$ cat config.mk
export PLATFORM = ihp-sg13g2
export DESIGN_NAME = ahb2ram_slave_flat
export DESIGN_NICKNAME = d
export VERILOG_FILES = /design/src/rtl/ahb2ram_slave_if.sv /design/src/rtl/ahb2ram_slave.sv /design/src/flat_wrapper.sv
export SDC_FILE = /design/constraint.sdc
export NUM_CORES = 1
export LEC_CHECK = 0
export BUFFER_PORTS_ARGS = -buffer_cell sg13g2_buf_1
export CORE_UTILIZATION = 34
export CTS_CLUSTER_SIZE = 5
export DETAILED_ROUTE_END_ITERATION = 8
export PLACE_DENSITY_LB_ADDON = 0.1
export REMOVE_ABC_BUFFERS = 1
export SYNTH_ARGS = -nofsm -noshare
export SYNTH_HDL_FRONTEND = slang
export SYNTH_SLANG_ARGS = --single-unit
$ cat constraint.sdc
create_clock -name ahb_clock -period 1.6 [get_ports ahb_clock]
set_input_delay 0.24 -clock ahb_clock [delete_from_list [all_inputs] [get_ports ahb_clock]]
set_output_delay 0.24 -clock ahb_clock [all_outputs]
set_load 0.01 [all_outputs]
$ cat src/rtl/ahb2ram_slave_if.sv
// AHB-Lite bus bundle between an initiator (or interconnect) and the RAM responder.
interface ahb2ram_slave_if;
  logic        hsel;
  logic        hready;
  logic [1:0]  htrans;
  logic [2:0]  hsize;
  logic [2:0]  hburst;
  logic        hwrite;
  logic [31:0] haddr;
  logic [31:0] hwdata;
  logic        hreadyout;
  logic        hresp;
  logic [31:0] hrdata;

  modport master (
    output hsel, hready, htrans, hsize, hburst, hwrite, haddr, hwdata,
    input  hreadyout, hresp, hrdata
  );

  modport slave (
    input  hsel, hready, htrans, hsize, hburst, hwrite, haddr, hwdata,
    output hreadyout, hresp, hrdata
  );
endinterface

$ cat src/rtl/ahb2ram_slave.sv
// AHB-Lite responder fronting a single-port synchronous RAM (1-cycle read latency).
// Reads issue in the address cycle; a read behind a write data phase costs one wait.
module ahb2ram_slave #(
  parameter int ADDR_BITS = 10
) (
  input  logic                 ahb_clock,
  input  logic                 resetn,
  ahb2ram_slave_if.slave       ahb,
  output logic [ADDR_BITS-3:0] ram_addr,
  output logic [3:0]           ram_byteena,
  output logic [31:0]          ram_data,
  output logic                 ram_wren,
  output logic                 ram_rden,
  input  logic [31:0]          ram_q
);

  typedef enum logic [2:0] {
    S_IDLE, S_WDP, S_RDP, S_RSTALL, S_ERR1, S_ERR2
  } state_t;

  state_t               r_state, w_next;
  logic [ADDR_BITS-3:0] r_addr;
  logic [3:0]           r_be;
  logic                 w_accept, w_illegal, w_load;
  logic [3:0]           w_lanes;
  logic                 w_unused;

  assign w_unused = ^ahb.hburst;
  assign ram_data = ahb.hwdata;
  assign w_accept = ahb.hsel & ahb.hready & ahb.htrans[1];

  assign w_illegal = ((ahb.haddr >> ADDR_BITS) != 32'd0)
                   | (ahb.hsize > 3'd2)
                   | ((ahb.hsize == 3'd1) & ahb.haddr[0])
                   | ((ahb.hsize == 3'd2) & (ahb.haddr[1:0] != 2'b00));

  always_comb begin
    case (ahb.hsize)
      3'd0:    w_lanes = 4'b0001 << ahb.haddr[1:0];
      3'd1:    w_lanes = ahb.haddr[1] ? 4'b1100 : 4'b0011;
      default: w_lanes = 4'b1111;
    endcase
  end

  always_ff @(posedge ahb_clock or negedge resetn) begin
    if (!resetn) begin
      r_state <= S_IDLE;
      r_addr  <= '0;
      r_be    <= '0;
    end else begin
      r_state <= w_next;
      if (w_load) begin
        r_addr <= ahb.haddr[ADDR_BITS-1:2];
        r_be   <= w_lanes;
      end
    end
  end

  always_comb begin
    w_next        = r_state;
    w_load        = 1'b0;
    ahb.hreadyout = 1'b1;
    ahb.hresp     = 1'b0;
    ahb.hrdata    = '0;
    ram_addr      = r_addr;
    ram_byteena   = r_be;
    ram_wren      = 1'b0;
    ram_rden      = 1'b0;

    case (r_state)
      S_WDP:    ram_wren = 1'b1;
      S_RDP:    ahb.hrdata = ram_q;
      S_RSTALL: begin ram_rden = 1'b1; ahb.hreadyout = 1'b0; end
      S_ERR1:   begin ahb.hreadyout = 1'b0; ahb.hresp = 1'b1; end
      S_ERR2:   ahb.hresp = 1'b1;
      default:  ;
    endcase

    // Stall states hold hreadyout low, so no address phase can complete in them.
    case (r_state)
      S_RSTALL: w_next = S_RDP;
      S_ERR1:   w_next = S_ERR2;
      default: begin
        if (!w_accept) begin
          w_next = S_IDLE;
        end else if (w_illegal) begin
          w_next = S_ERR1;
        end else begin
          w_load = 1'b1;
          if (ahb.hwrite) begin
            w_next = S_WDP;
          end else if (r_state == S_WDP) begin
            w_next = S_RSTALL;
          end else begin
            w_next      = S_RDP;
            ram_rden    = 1'b1;
            ram_addr    = ahb.haddr[ADDR_BITS-1:2];
            ram_byteena = w_lanes;
          end
        end
      end
    endcase
  end

endmodule

$ cat src/flat_wrapper.sv
// flat-port wrapper written by rule: the top's interface ports become plain ports
module ahb2ram_slave_flat 
#(
  parameter int ADDR_BITS = 10
)
  (ahb_clock, resetn, ram_addr, ram_byteena, ram_data, ram_wren, ram_rden, ram_q, ahb_hsel, ahb_hready, ahb_htrans, ahb_hsize, ahb_hburst, ahb_hwrite, ahb_haddr, ahb_hwdata, ahb_hreadyout, ahb_hresp, ahb_hrdata);
  ahb2ram_slave_if ahb_i ();
  input  logic ahb_clock;
  input  logic resetn;
  output logic [ADDR_BITS-3:0] ram_addr;
  output logic [3:0] ram_byteena;
  output logic [31:0] ram_data;
  output logic ram_wren;
  output logic ram_rden;
  input  logic [31:0] ram_q;
  input wire logic [$bits(ahb_i.hsel)-1:0] ahb_hsel;
  input wire logic [$bits(ahb_i.hready)-1:0] ahb_hready;
  input wire logic [$bits(ahb_i.htrans)-1:0] ahb_htrans;
  input wire logic [$bits(ahb_i.hsize)-1:0] ahb_hsize;
  input wire logic [$bits(ahb_i.hburst)-1:0] ahb_hburst;
  input wire logic [$bits(ahb_i.hwrite)-1:0] ahb_hwrite;
  input wire logic [$bits(ahb_i.haddr)-1:0] ahb_haddr;
  input wire logic [$bits(ahb_i.hwdata)-1:0] ahb_hwdata;
  output wire logic [$bits(ahb_i.hreadyout)-1:0] ahb_hreadyout;
  output wire logic [$bits(ahb_i.hresp)-1:0] ahb_hresp;
  output wire logic [$bits(ahb_i.hrdata)-1:0] ahb_hrdata;
  assign ahb_i.hsel = ahb_hsel;
  assign ahb_i.hready = ahb_hready;
  assign ahb_i.htrans = ahb_htrans;
  assign ahb_i.hsize = ahb_hsize;
  assign ahb_i.hburst = ahb_hburst;
  assign ahb_i.hwrite = ahb_hwrite;
  assign ahb_i.haddr = ahb_haddr;
  assign ahb_i.hwdata = ahb_hwdata;
  assign ahb_hreadyout = ahb_i.hreadyout;
  assign ahb_hresp = ahb_i.hresp;
  assign ahb_hrdata = ahb_i.hrdata;
  ahb2ram_slave #(.ADDR_BITS(ADDR_BITS)) u_core (.ahb_clock(ahb_clock), .resetn(resetn), .ahb(ahb_i), .ram_addr(ram_addr), .ram_byteena(ram_byteena), .ram_data(ram_data), .ram_wren(ram_wren), .ram_rden(ram_rden), .ram_q(ram_q));
endmodule
==> Word-level counts from Yosys, hierarchy flattened <==
Index checks and enable logic that the tools add are counted.
{ "word_totals": {"word_cells": 54, "register_bits": 15, "in_bits": 109, "out_inout_bits": 80} }
{ "op_classes": {"n_bitwise": 7, "n_eq_ne": 7, "shift": 1, "mux": 30, "order_cmp": 1, "reduce_logical": 5} }
{ "ops": {"columns": ["op", "count"], "rows": [
  ["8-bit 2-to-1 mux", 5],
  ["32-bit 2-to-1 mux", 1],
  ["32-bit nonzero test", 1],
  ["4-bit 2-to-1 mux", 6],
  ["1-bit 2-to-1 mux", 13],
  ["3-bit by 2-bit equality test with 1-bit output, second input constant", 3],
  ["3-bit 2-to-1 mux", 3],
  ["4-bit one-hot mux with 2 select lines", 1],
  ["3-bit by 1-bit equality test with 1-bit output, second input constant", 2],
  ["3-bit equality test, second input constant", 2],
  ["3-bit one-hot mux with 2 select lines", 1],
  ["1-bit AND", 4],
  ["2-bit OR reduction", 2],
  ["1-bit by 2-bit left shift with 4-bit output, first input constant", 1],
  ["3-bit by 2-bit greater-than comparator with 1-bit output, second input constant", 1],
  ["3-bit zero test", 1],
  ["1-bit OR", 3],
  ["2-bit nonzero test", 1]
]} }

==> Longest topological paths before layout <==
Gate-level depths: netlist of the first run.
{ "depth": {"depth_word": 7, "mapped_depth": 7, "mapped_depth_nobuf": 5} }

==> Least setup slack after synthesis of the first run <==
Ideal clock, no wire load.
{ "synth_timing": {"path_type": "input to output", "from": "input port ahb_hsize[2]", "to": "output port ram_addr[1]", "path_stages": 7, "arrival_time_ns": 1.072, "n_path_buf": 2, "slack_ns": 0.288, "t_required_ns": 1.360, "path_cell_list": "nor4_2 -> nand2_1 -> nor4_2 -> nand4_1 -> buf_4 -> buf_16 -> mux2_1"} }
{ "synth_via": {"elab_chain_len": 7, "word_cells_on_any_way": 11, "classes_between": "order compare: 1; eq/ne: 2; mux: 3; bitwise: 5"} }
{ "synth_rtl": {"columns": ["element", "line", "rtl"], "rows": [
  ["start, declared", "flat_wrapper.sv:19", "input wire logic [$bits(ahb_i.hsize)-1:0] ahb_hsize;"],
  ["3-bit by 2-bit greater-than comparator with 1-bit output or 3-bit by 1-bit equality test with 1-bit output (tied branches)", "ahb2ram_slave.sv:33, ahb2ram_slave.sv:34", null],
  ["1-bit OR or 1-bit AND (tied branches)", "ahb2ram_slave.sv:33, ahb2ram_slave.sv:34", null],
  ["1-bit OR", "ahb2ram_slave.sv:34", "| ((ahb.hsize == 3'd1) & ahb.haddr[0])"],
  ["1-bit OR *", "ahb2ram_slave.sv:35", "| ((ahb.hsize == 3'd2) & (ahb.haddr[1:0] != 2'b00));"],
  ["8-bit 2-to-1 mux *", "ahb2ram_slave.sv:86", "end else if (w_illegal) begin"],
  ["8-bit 2-to-1 mux *", "ahb2ram_slave.sv:84", "if (!w_accept) begin"],
  ["8-bit 2-to-1 mux *", "ahb2ram_slave.sv:80", "case (r_state)"],
  ["end, declared", "flat_wrapper.sv:10", "output logic [ADDR_BITS-3:0] ram_addr;"]
]} }
Every way passes the cells marked *; elsewhere a longest branch is shown, timed or not.

==> Worst setup path in the final report of the first run <==
{ "layout_timing": {"from": "input port ahb_haddr[24]", "to": "output port ram_addr[0]"} }
{ "layout_via": {"elab_chain_len": 7} }
{ "layout_rtl": {"columns": ["element", "line", "rtl"], "rows": [
  ["start, declared", "flat_wrapper.sv:22", "input wire logic [$bits(ahb_i.haddr)-1:0] ahb_haddr;"],
  ["32-bit nonzero test", "ahb2ram_slave.sv:32", "assign w_illegal = ((ahb.haddr >> ADDR_BITS) != 32'd0)"],
  ["1-bit OR", "ahb2ram_slave.sv:33", "| (ahb.hsize > 3'd2)"],
  ["1-bit OR", "ahb2ram_slave.sv:34", null],
  ["1-bit OR", "ahb2ram_slave.sv:35", null],
  ["8-bit 2-to-1 mux", "ahb2ram_slave.sv:86", null],
  ["8-bit 2-to-1 mux", "ahb2ram_slave.sv:84", null],
  ["8-bit 2-to-1 mux", "ahb2ram_slave.sv:80", null]
]} }
Every way passes these cells.

==> results.toml, run 1 <==
[setup_path]
crit_required_ps = 1360
r2r_slack_ps = 470
arrival_ps = 1300
worstSetupPathType = "input port to primary output"
endpoint_kind = "primary output"
crit_path_start = "ahb_haddr[24]"
timing.rr.start = "u_core.r_state[2]$_DFF_PN0_"
worst_setup_path_start_kind = "input port"
worstPathMaxFanout = 5

[sta]
max_slew_margin_pct = 90.1
finalMaxSlewViolations = 0
max_freq_ghz = 0.651
rsz0062_at_grt = "yes"
finalHoldViolCount = 0
finalClockSkew_ps = 2.11
period_needed_ps = 1540
finalCritPeriodShare_pct = 95.9
finalSetupViolations = 0
worst_slack_ps = 64.8
drv_fanout = 0
tns_ps = 0
worst_slew_pin_slew_ps = 249

[floorplan]
core_region_area_um2 = 6400
die_w_um = 116
initial_core_util_pct = 35.0
ios = 189
dieHeight_um = 116
dieArea_um2 = 13500
rows = 21
tap_cells = 0

[clock_network]
worstSkewPairLatency_ps = 170
root_buffer = "buf_4"
htreeDepth = 2
clockBufferDepth = 2
cts_hold_buf = 0
cts_tree = "built"
cts_buffers = 5
numClockSinks = 15
cts.clk_slew.worst_paths_ps = 30

[synth]
synth.distinct_cells = 21
synth_area_um2 = 2240
ys_ff_latch = 15
ys.flop_type = "dfrbpq_1"
synthTopCellsByArea = "dfrbpq_1 33%, mux2_1 17%, and2_1 14%"
synthCells = 152
ys_seq_area_share_pct = 32.8
synth_most_common_cell = "buf_1"
netlist_top_cells_count = "36 x buf_1, 35 x and2_1, 21 x mux2_1, 15 x dfrbpq_1, 6 x o21ai_1"
avgSynthCellArea_um2 = 14.8
synth_top_area_share_pct = 32.8
yosys.area.top_type = "dfrbpq_1"
ys_warn_count = 1

[power]
leakage_nw = 226
power.total_mw = 0.872
p_per_area_nw_per_um2 = 289
ir_drop_mv = 4.95

[place]
routabilityCongestion = 0.603
numPortBuffers = 120
place_hpwl_mm = 6.41
placed_cells = 243
placed_cell_area_um2 = 2840
place_ws_ps = 54.0

[worst_hold_path]
hp-start = "ahb_hwrite"
hp-class = "input port to flop"

[route]
wl_metal3_mm = 3.54
via_per_inst = 5.06
firstDrtPassIters = 2
drt_iter0_drc = 37
num_vias = 1261
drt-metal2-wl_mm = 3.20
avgRoutedWirePerCell_um = 28.9
dr_wl_metal4_um = 14
wl_mm = 7.19
postRouteAntennaNets = 0
drc = 0

[layout]
finish.instance_area_um2 = 3020
drive_gt1_share_pct = 12.4
final_nets = 359
syn2layout_area_growth_pct = 34.8
antennaDiodeCount = 0
instances_no_fill = 249

[global_routing]
grtUsageTotal_pct = 6.95
antenna_found_initial = 0
grt_pass1_wl_mm = 10.0
grt_pass1_vias = 1394
overflow = 0
grt_start_max_net_pins = 9

[status]
status = "finished, final reports clean"

[flow_run]
max_cap_viol_count = 0
[state kept, by name, indices dropped and copies added (netlist names)]
name            cells
u_core.r_addr       8
u_core.r_state      3
u_core.r_be         4
[worst paths after layout]
kind,cells after the start,to
worst max-delay path,8,ram_addr[0]
worst min-delay path,2,u_core.r_state[1]$_DFF_PN0_
worst max register to register,6,u_core.r_addr[6]$_DFFE_PN0P_
worst min register to register,2,u_core.r_state[1]$_DFF_PN0_
max in group asynchronous,2,u_core.r_addr[0]$_DFFE_PN0P_
min in group asynchronous,1,u_core.r_addr[4]$_DFFE_PN0P_
[logic make-up (layout without fill, tap and decap cells)]
logic type | count (synthesis) | after routing | synth area share, %
simple gates | 61 | 61 | 27.2
buf+inv | 44 | 141 | 17.0
compound gates | 8 | 8 | 3.40
flops | 15 | 15 | 32.8
mux | 24 | 24 | 19.7
[per-layer routing]
layer | global-route usage (%) | vias up | share of wire, %
Metal2 | 13.3 | 558 | 44
Metal1 | - | 677 | -
Metal5 | 1.64 | - | 6.1
Metal4 | 0 | 12 | 0.19
Metal3 | 12.6 | 14 | 49
[worst max-delay path, stage by stage]
cell	delay [ps]
buf_1	60
nor4_2	140
nand3_1	130
nor4_2	150
nand4_1	170
buf_2	160
mux2_2	160
buf_8	80
[final cells by class]
cell class,instances,area [um^2]
Fill cell,398,3380
Inverter,4,21.8
Multi-Input combinational cell,93,1140
Sequential cell,15,735
Timing Repair Buffer,131,1040
Clock buffer,5,72.6
Clock inverter,1,5.44
[cell usage in the layout, fill, tap and decap left out]
| master | instances |
|---|---|
| nor3_2 | 1 |
| nand2_1 | 4 |
| buf_4 | 6 |
| mux2_2 | 3 |
| nor4_2 | 6 |
| or3_1 | 1 |
| and2_1 | 35 |
| a21o_1 | 1 |
| buf_8 | 4 |
| mux2_1 | 21 |
| nor2_1 | 5 |
| nand4_1 | 1 |
| dfrbpq_1 | 15 |
| inv_1 | 5 |
| nor3_1 | 1 |
| nor2b_1 | 3 |
| nor4_1 | 1 |
| buf_2 | 11 |
| o21ai_1 | 6 |
| a21oi_1 | 1 |
| nand3_1 | 3 |
| buf_1 | 115 |
[what timing repair did]
item	in CTS	in global routing
gates resized for setup	1	20
pin swaps	0	4
setup buffers	0	0
endpoints found under the setup margin	1	12
[report_power, final]
group	internal, mW	switching [mW]	total [mW]
sequential	0.534	0.00751	0.542
combinational	0.0616	0.0678	0.129
clock	0.116	0.0843	0.201
total	0.712	0.160	0.872
[metrics by stage]
stage / hold slack (ps) / utilization [%]
global route: 244 / 47.2
floorplan: 284 / -
finish: 228 / 47.2
global placement: 301 / 44.3
CTS: 226 / 45.7
detailed placement: 304 / 44.3
(Power assumes the default switching activity.)
==> inputs of run 2 (changes only) <==
--- a/config.mk
+++ b/config.mk
@@ -5,8 +5,9 @@
 export SDC_FILE = /design/constraint.sdc
 export NUM_CORES = 1
 export LEC_CHECK = 0
+export ABC_AREA = 1
 export BUFFER_PORTS_ARGS = -buffer_cell sg13g2_buf_1
-export CORE_UTILIZATION = 34
+export CORE_UTILIZATION = 36
 export CTS_CLUSTER_SIZE = 5
 export DETAILED_ROUTE_END_ITERATION = 8
 export PLACE_DENSITY_LB_ADDON = 0.1
==> results.toml, run 2 <==
[clock_network]
cts_hold_buf = 0
worstSkewPairLatency_ps = 190
root_buffer = "buf_4"
cts_tree = "built"
cts_buffers = 5
cts.clk_slew.worst_paths_ps = 40
htreeDepth = 2
numClockSinks = 15
clockBufferDepth = 2

[global_routing]
grt_pass1_wl_mm = 11.7
overflow = 0
grt_start_max_net_pins = 9
grtUsagemetal3_pct = 12.5
use_metal4_pct = 0
grt.busiest_layer = "Metal2"
groute.layer.metal2.usage_pct = 17.5
grt_pass1_vias = 1741
grtUsageTotal_pct = 7.88
antenna_found_initial = 0

[layout]
drive_gt1_share_pct = 4.56
postLayoutCoreUtil_pct = 49.9
largest-register = "u_core.r_addr"
layout_common_cells = "136 x buf_1, 49 x nand2_1, 35 x nor2b_1, 19 x nor2_1, 18 x inv_1"
final_nets = 439
finish.instance_area_um2 = 3250
largest_register_ff_count = 8
instances_no_fill = 329
antennaDiodeCount = 0
syn2layout_area_growth_pct = 33.2
mostFrequentLayoutCell = "buf_1"
reg_top3 = "u_core.r_addr: 8 flops, u_core.r_be: 4 flops, u_core.r_state: 3 flops"

[synth]
ys.flop_type = "dfrbpq_1"
synthCells = 226
synthTopCellsByArea = "dfrbpq_1 30%, nand2_1 15%, nor2b_1 13%"
yosys.area.top_type = "dfrbpq_1"
ys_ff_latch = 15
synth.distinct_cells = 17
synth_top_area_share_pct = 30.1
synth_area_um2 = 2440
synth_most_common_cell = "nand2_1"
ys_seq_area_share_pct = 30.1
netlist_top_cells_count = "49 x nand2_1, 38 x buf_1, 35 x nor2b_1, 20 x nor2_1, 17 x inv_1"
ys_warn_count = 1
avgSynthCellArea_um2 = 10.8

[setup_path]
arrival_ps = 1200
path_delay_family = "simple AND/OR/NAND/NOR gates"
worst_path_largest_cell_delay_ps = 220
crit_buf_inv = 3
cp_slowest_cell = "buf_1"
worstSetupPathType = "flop to primary output"
endpoint_kind = "primary output"
worstPathMaxFanout = 8
cp_cell_sequence = "inv_1 > nor3_2 > nor3_2 > buf_1 > nand4_1 > nand2_1 > buf_1"
worst_setup_path_start_kind = "flop"
crit_required_ps = 1360

[power]
p_per_area_nw_per_um2 = 276
swShare_pct = 22.2
p_int_mw = 0.698
clkPwrFrac_pct = 23.4
combPwrFrac_pct = 20.5
pwr-share-seq_pct = 56.2
leakage_nw = 214
power.total_mw = 0.898
ir_drop_mv = 2.83
switching_power_mw = 0.199

[route]
wl_mm = 8.23
avgRoutedWirePerCell_um = 25.0
drt_iter0_drc = 36
postRouteAntennaNets = 0
drc = 0
num_vias = 1628
firstDrtPassIters = 4
via_per_inst = 4.95

[sta]
finalSetupViolations = 0
drv_fanout = 0
finalClockSkew_ps = 4.94
finalCritPeriodShare_pct = 90.2
finalHoldViolCount = 0
max_freq_ghz = 0.693
tns_ps = 0
max_slew_margin_pct = 90.8
rsz0062_at_grt = "no"
worst_slew_pin_slew_ps = 232
period_needed_ps = 1440
finalMaxSlewViolations = 0

[place]
numPortBuffers = 120
placed_cells = 322
place_hpwl_mm = 7.19
placed_cell_area_um2 = 3140
routabilityCongestion = 0.558

[flow_run]
max_cap_viol_count = 0

[floorplan]
die_w_um = 117
ios = 189
core_region_area_um2 = 6520
dieArea_um2 = 13800
initial_core_util_pct = 37.5
dieHeight_um = 117
rows = 21
tap_cells = 0

[worst_hold_path]
hp-class = "input port to flop"

[status]
status = "finished, final reports clean"
[run 2: worst register-to-register path: stages, from the launching register on]
cell and delay, ps:
dfrbpq_1 190, inv_1 70, nor3_2 60, nor3_2 170, nor2b_1 170, buf_1 160, buf_8 110, nand2_1 50
o21ai_1 40
[run 2: logic make-up after synthesis]
family	after synthesis	synth area share, %
and+or+nand+nor	133	45.9
AOI/OAI and AO/OA	18	6.84
DFF	15	30.1
buffers and inverters	60	17.2
[run 2: path summary, 6_finish.rpt]
path	end	startpoint	cells past startpoint	slack (ps)
min in group asynchronous	u_core.r_addr[2]$_DFFE_PN0P_	resetn	1	310
max in group asynchronous	u_core.r_addr[3]$_DFFE_PN0P_	resetn	2	1050
min	u_core.r_addr[6]$_DFFE_PN0P_	ahb_haddr[8]	3	220
max reg2reg	u_core.r_addr[3]$_DFFE_PN0P_	u_core.r_state[2]$_DFF_PN0_	8	450
max	ram_addr[4]	u_core.r_state[2]$_DFF_PN0_	7	160
min reg2reg	u_core.r_addr[2]$_DFFE_PN0P_	u_core.r_addr[2]$_DFFE_PN0P_	2	300
[run 2: repair_timing]
item	4_1_cts	5_1_grt
resized for setup	0	5
endpoints found under the setup margin	0	9
setup buffers	0	1
[run 2: power by group through the flow]
stage	combinational, mW	sequential (mW)	clock, mW
after detailed placement	0.181	0.507	0
after global placement	0.180	0.507	0
after CTS	0.182	0.502	0.217
after floorplan	0.0927	0.506	0
after global routing	0.208	0.505	0.237
final	0.184	0.504	0.210
[run 2: through the flow]
stage / hold slack (ps) / setup WS, ps
floorplan: 277 / 29.7
global placement: 288 / 88.0
detailed placement: 289 / 85.4
CTS: 222 / 58.8
global route: 220 / 5.33
finish: 225 / 156
[run 2: per-layer routing]
metal	routed length (um)	up-vias
Metal1	-	894
Metal2	4300	674
Metal3	3350	32
Metal4	68	28
Metal5	516	-
[run 2: final cells by class]
class / count / area (um^2)
flip-flops and latches: 15 / 735
clock inverters: 1 / 5.44
repair buffers: 140 / 1050
inverters: 17 / 92.5
clock buffers: 5 / 72.6
multi-input cells: 151 / 1300
fillers: 426 / 3260
==> inputs of run 3 (changes only) <==
--- a/config.mk
+++ b/config.mk
@@ -10,8 +10,9 @@
 export CORE_UTILIZATION = 36
 export CTS_CLUSTER_SIZE = 5
 export DETAILED_ROUTE_END_ITERATION = 8
+export HOLD_SLACK_MARGIN = 0.06
 export PLACE_DENSITY_LB_ADDON = 0.1
-export REMOVE_ABC_BUFFERS = 1
+export SLEW_MARGIN = 15
 export SYNTH_ARGS = -nofsm -noshare
 export SYNTH_HDL_FRONTEND = slang
 export SYNTH_SLANG_ARGS = --single-unit
==> results.toml, run 3 (synthesis results as in run 2) <==
[power]
ir_drop_mv = 3.02
combPwrFrac_pct = 20.5
p_int_mw = 0.699
leakage_nw = 212
switching_power_mw = 0.196
swShare_pct = 21.9
p_per_area_nw_per_um2 = 276
clkPwrFrac_pct = 23.3
pwr-share-seq_pct = 56.2

[flow_run]
max_cap_viol_count = 0

[floorplan]
initial_core_util_pct = 37.5
ios = 189
core_region_area_um2 = 6520
die_w_um = 117
rows = 21
tap_cells = 0
dieArea_um2 = 13800
dieHeight_um = 117

[layout]
largest_register_ff_count = 8
drive_gt1_share_pct = 3.93
reg_top3 = "u_core.r_addr: 8 flops, u_core.r_be: 4 flops, u_core.r_state: 3 flops"
fillers = 436
layout_common_cells = "138 x buf_1, 49 x nand2_1, 35 x nor2b_1, 20 x nor2_1, 18 x inv_1"
syn2layout_area_growth_pct = 32.9
final_nets = 441
mostFrequentLayoutCell = "buf_1"
instances_no_fill = 331
antennaDiodeCount = 0
largest-register = "u_core.r_addr"

[sta]
tns_ps = 0
period_needed_ps = 1460
max_freq_ghz = 0.684
finalCritPeriodShare_pct = 91.4
drv_fanout = 0
worst_slew_pin_slew_ps = 205
finalSetupViolations = 0
finalMaxSlewViolations = 0
max_slew_margin_pct = 91.8
rsz0062_at_grt = "no"
finalClockSkew_ps = 4.60
finalHoldViolCount = 0
hold_ws_ps = 236

[setup_path]
path_delay_family = "simple AND/OR/NAND/NOR gates"
timing.rr.start = "u_core.r_state[2]$_DFF_PN0_"
crit_required_ps = 1360
cp_cell_sequence = "buf_1 > nor2_2 > nor2_1 > nor3_2 > nand2_1 > nor2_2 > buf_2 > buf_8 > nand4_1 > nand2_1 > buf_1"
arrival_ps = 1220
worst_path_largest_cell_delay_ps = 130
worstPathMaxFanout = 7
worst_setup_path_start_kind = "input port"
crit_buf_inv = 4
cp_slowest_cell = "buf_2"
crit_path_start = "ahb_hsize[1]"
endpoint_kind = "primary output"
worstSetupPathType = "input port to primary output"

[place]
placed_cells = 325
place_hpwl_mm = 5.89
numPortBuffers = 120
routabilityCongestion = 0.566

[clock_network]
cts.clk_slew.worst_paths_ps = 40
cts_resized = 0
clockBufferDepth = 2
cts_tree = "built"
numClockSinks = 15
cts_hold_buf = 0
worstSkewPairLatency_ps = 180
cts_setup_buffers = 0
cts_buffers = 5
root_buffer = "buf_4"
htreeDepth = 2

[worst_hold_path]
hp-start = "ahb_haddr[8]"
hp-class = "input port to flop"

[route]
via_per_inst = 4.59
wl_metal3_mm = 3.30
drt_iter0_drc = 54
num_vias = 1518
dr_wl_metal4_um = 50
avgRoutedWirePerCell_um = 19.9
wl_mm = 6.60
firstDrtPassIters = 4
drc = 0
postRouteAntennaNets = 0
top_layer_used = "Metal5"
drt-metal2-wl_mm = 3.25

[global_routing]
grt_start_max_net_pins = 9
grt_pass1_wl_mm = 9.87
grt_pass1_vias = 1544
overflow = 0
antenna_found_initial = 0
grtUsageTotal_pct = 6.43

[status]
status = "finished, final reports clean"

[synth]
syn-num-nets = 335
run 3: worst paths after layout:
check | to | slack [ps] | depth (start not counted)
min reg2reg | u_core.r_addr[2]$_DFFE_PN0P_ | 300 | 2
max reg2reg | u_core.r_addr[7]$_DFFE_PN0P_ | 450 | 8
max | ram_addr[0] | 140 | 11
min | u_core.r_addr[6]$_DFFE_PN0P_ | 240 | 3
min in group asynchronous | u_core.r_be[1]$_DFFE_PN0P_ | 350 | 1
max in group asynchronous | u_core.r_state[2]$_DFF_PN0_ | 990 | 2
run 3: worst register-to-register path: cells and delay by family, from the launching register on:
kind	cells	stage delay (ps)
AO/OA/AOI/OAI	1	40
buffers and inverters	3	360
flip-flops	1	190
AND/OR/NAND/NOR	4	440
run 3: cell type report:
| type | instances | area, um^2 | share of cell area, % |
|---|---|---|---|
| Multi-Input combinational cell | 151 | 1290 | 39.7 |
| Timing Repair Buffer | 142 | 1050 | 32.4 |
| Sequential cell | 15 | 735 | 22.6 |
| Inverter | 17 | 92.5 | 2.85 |
| Clock buffer | 5 | 72.6 | 2.24 |
| Clock inverter | 1 | 5.44 | 0.168 |
run 3: through the flow:
| stage | util (%) | total power [mW] | setup slack [ps] | cell area [um^2] |
|---|---|---|---|---|
| 6_report | 49.8 | 0.896 | 138 | 3250 |
| 4_1_cts | 49.8 | 0.904 | 104 | 3240 |
| 5_1_grt | 49.8 | 0.949 | 4.36 | 3250 |
| 3_5_place_dp | 48.6 | 0.694 | 120 | 3170 |
| 3_3_place_gp | 48.6 | 0.693 | 128 | 3170 |
| 2_1_floorplan | - | 0.628 | 376 | 2440 |
run 3: metal layers:
layer	track usage, %	vias to the layer above
Metal3	11.1	15
Metal1	-	898
Metal4	0.0689	2
Metal2	15.0	603
Metal5	0	-
run 3: power groups by stage:
stage / Clock [mW] / Sequential (mW) / Combinational (mW)
after floorplan: 0 / 0.506 / 0.122
final: 0.209 / 0.504 / 0.184
after CTS: 0.214 / 0.504 / 0.187
after global routing: 0.235 / 0.505 / 0.209
after global placement: 0 / 0.508 / 0.185
after detailed placement: 0 / 0.508 / 0.186
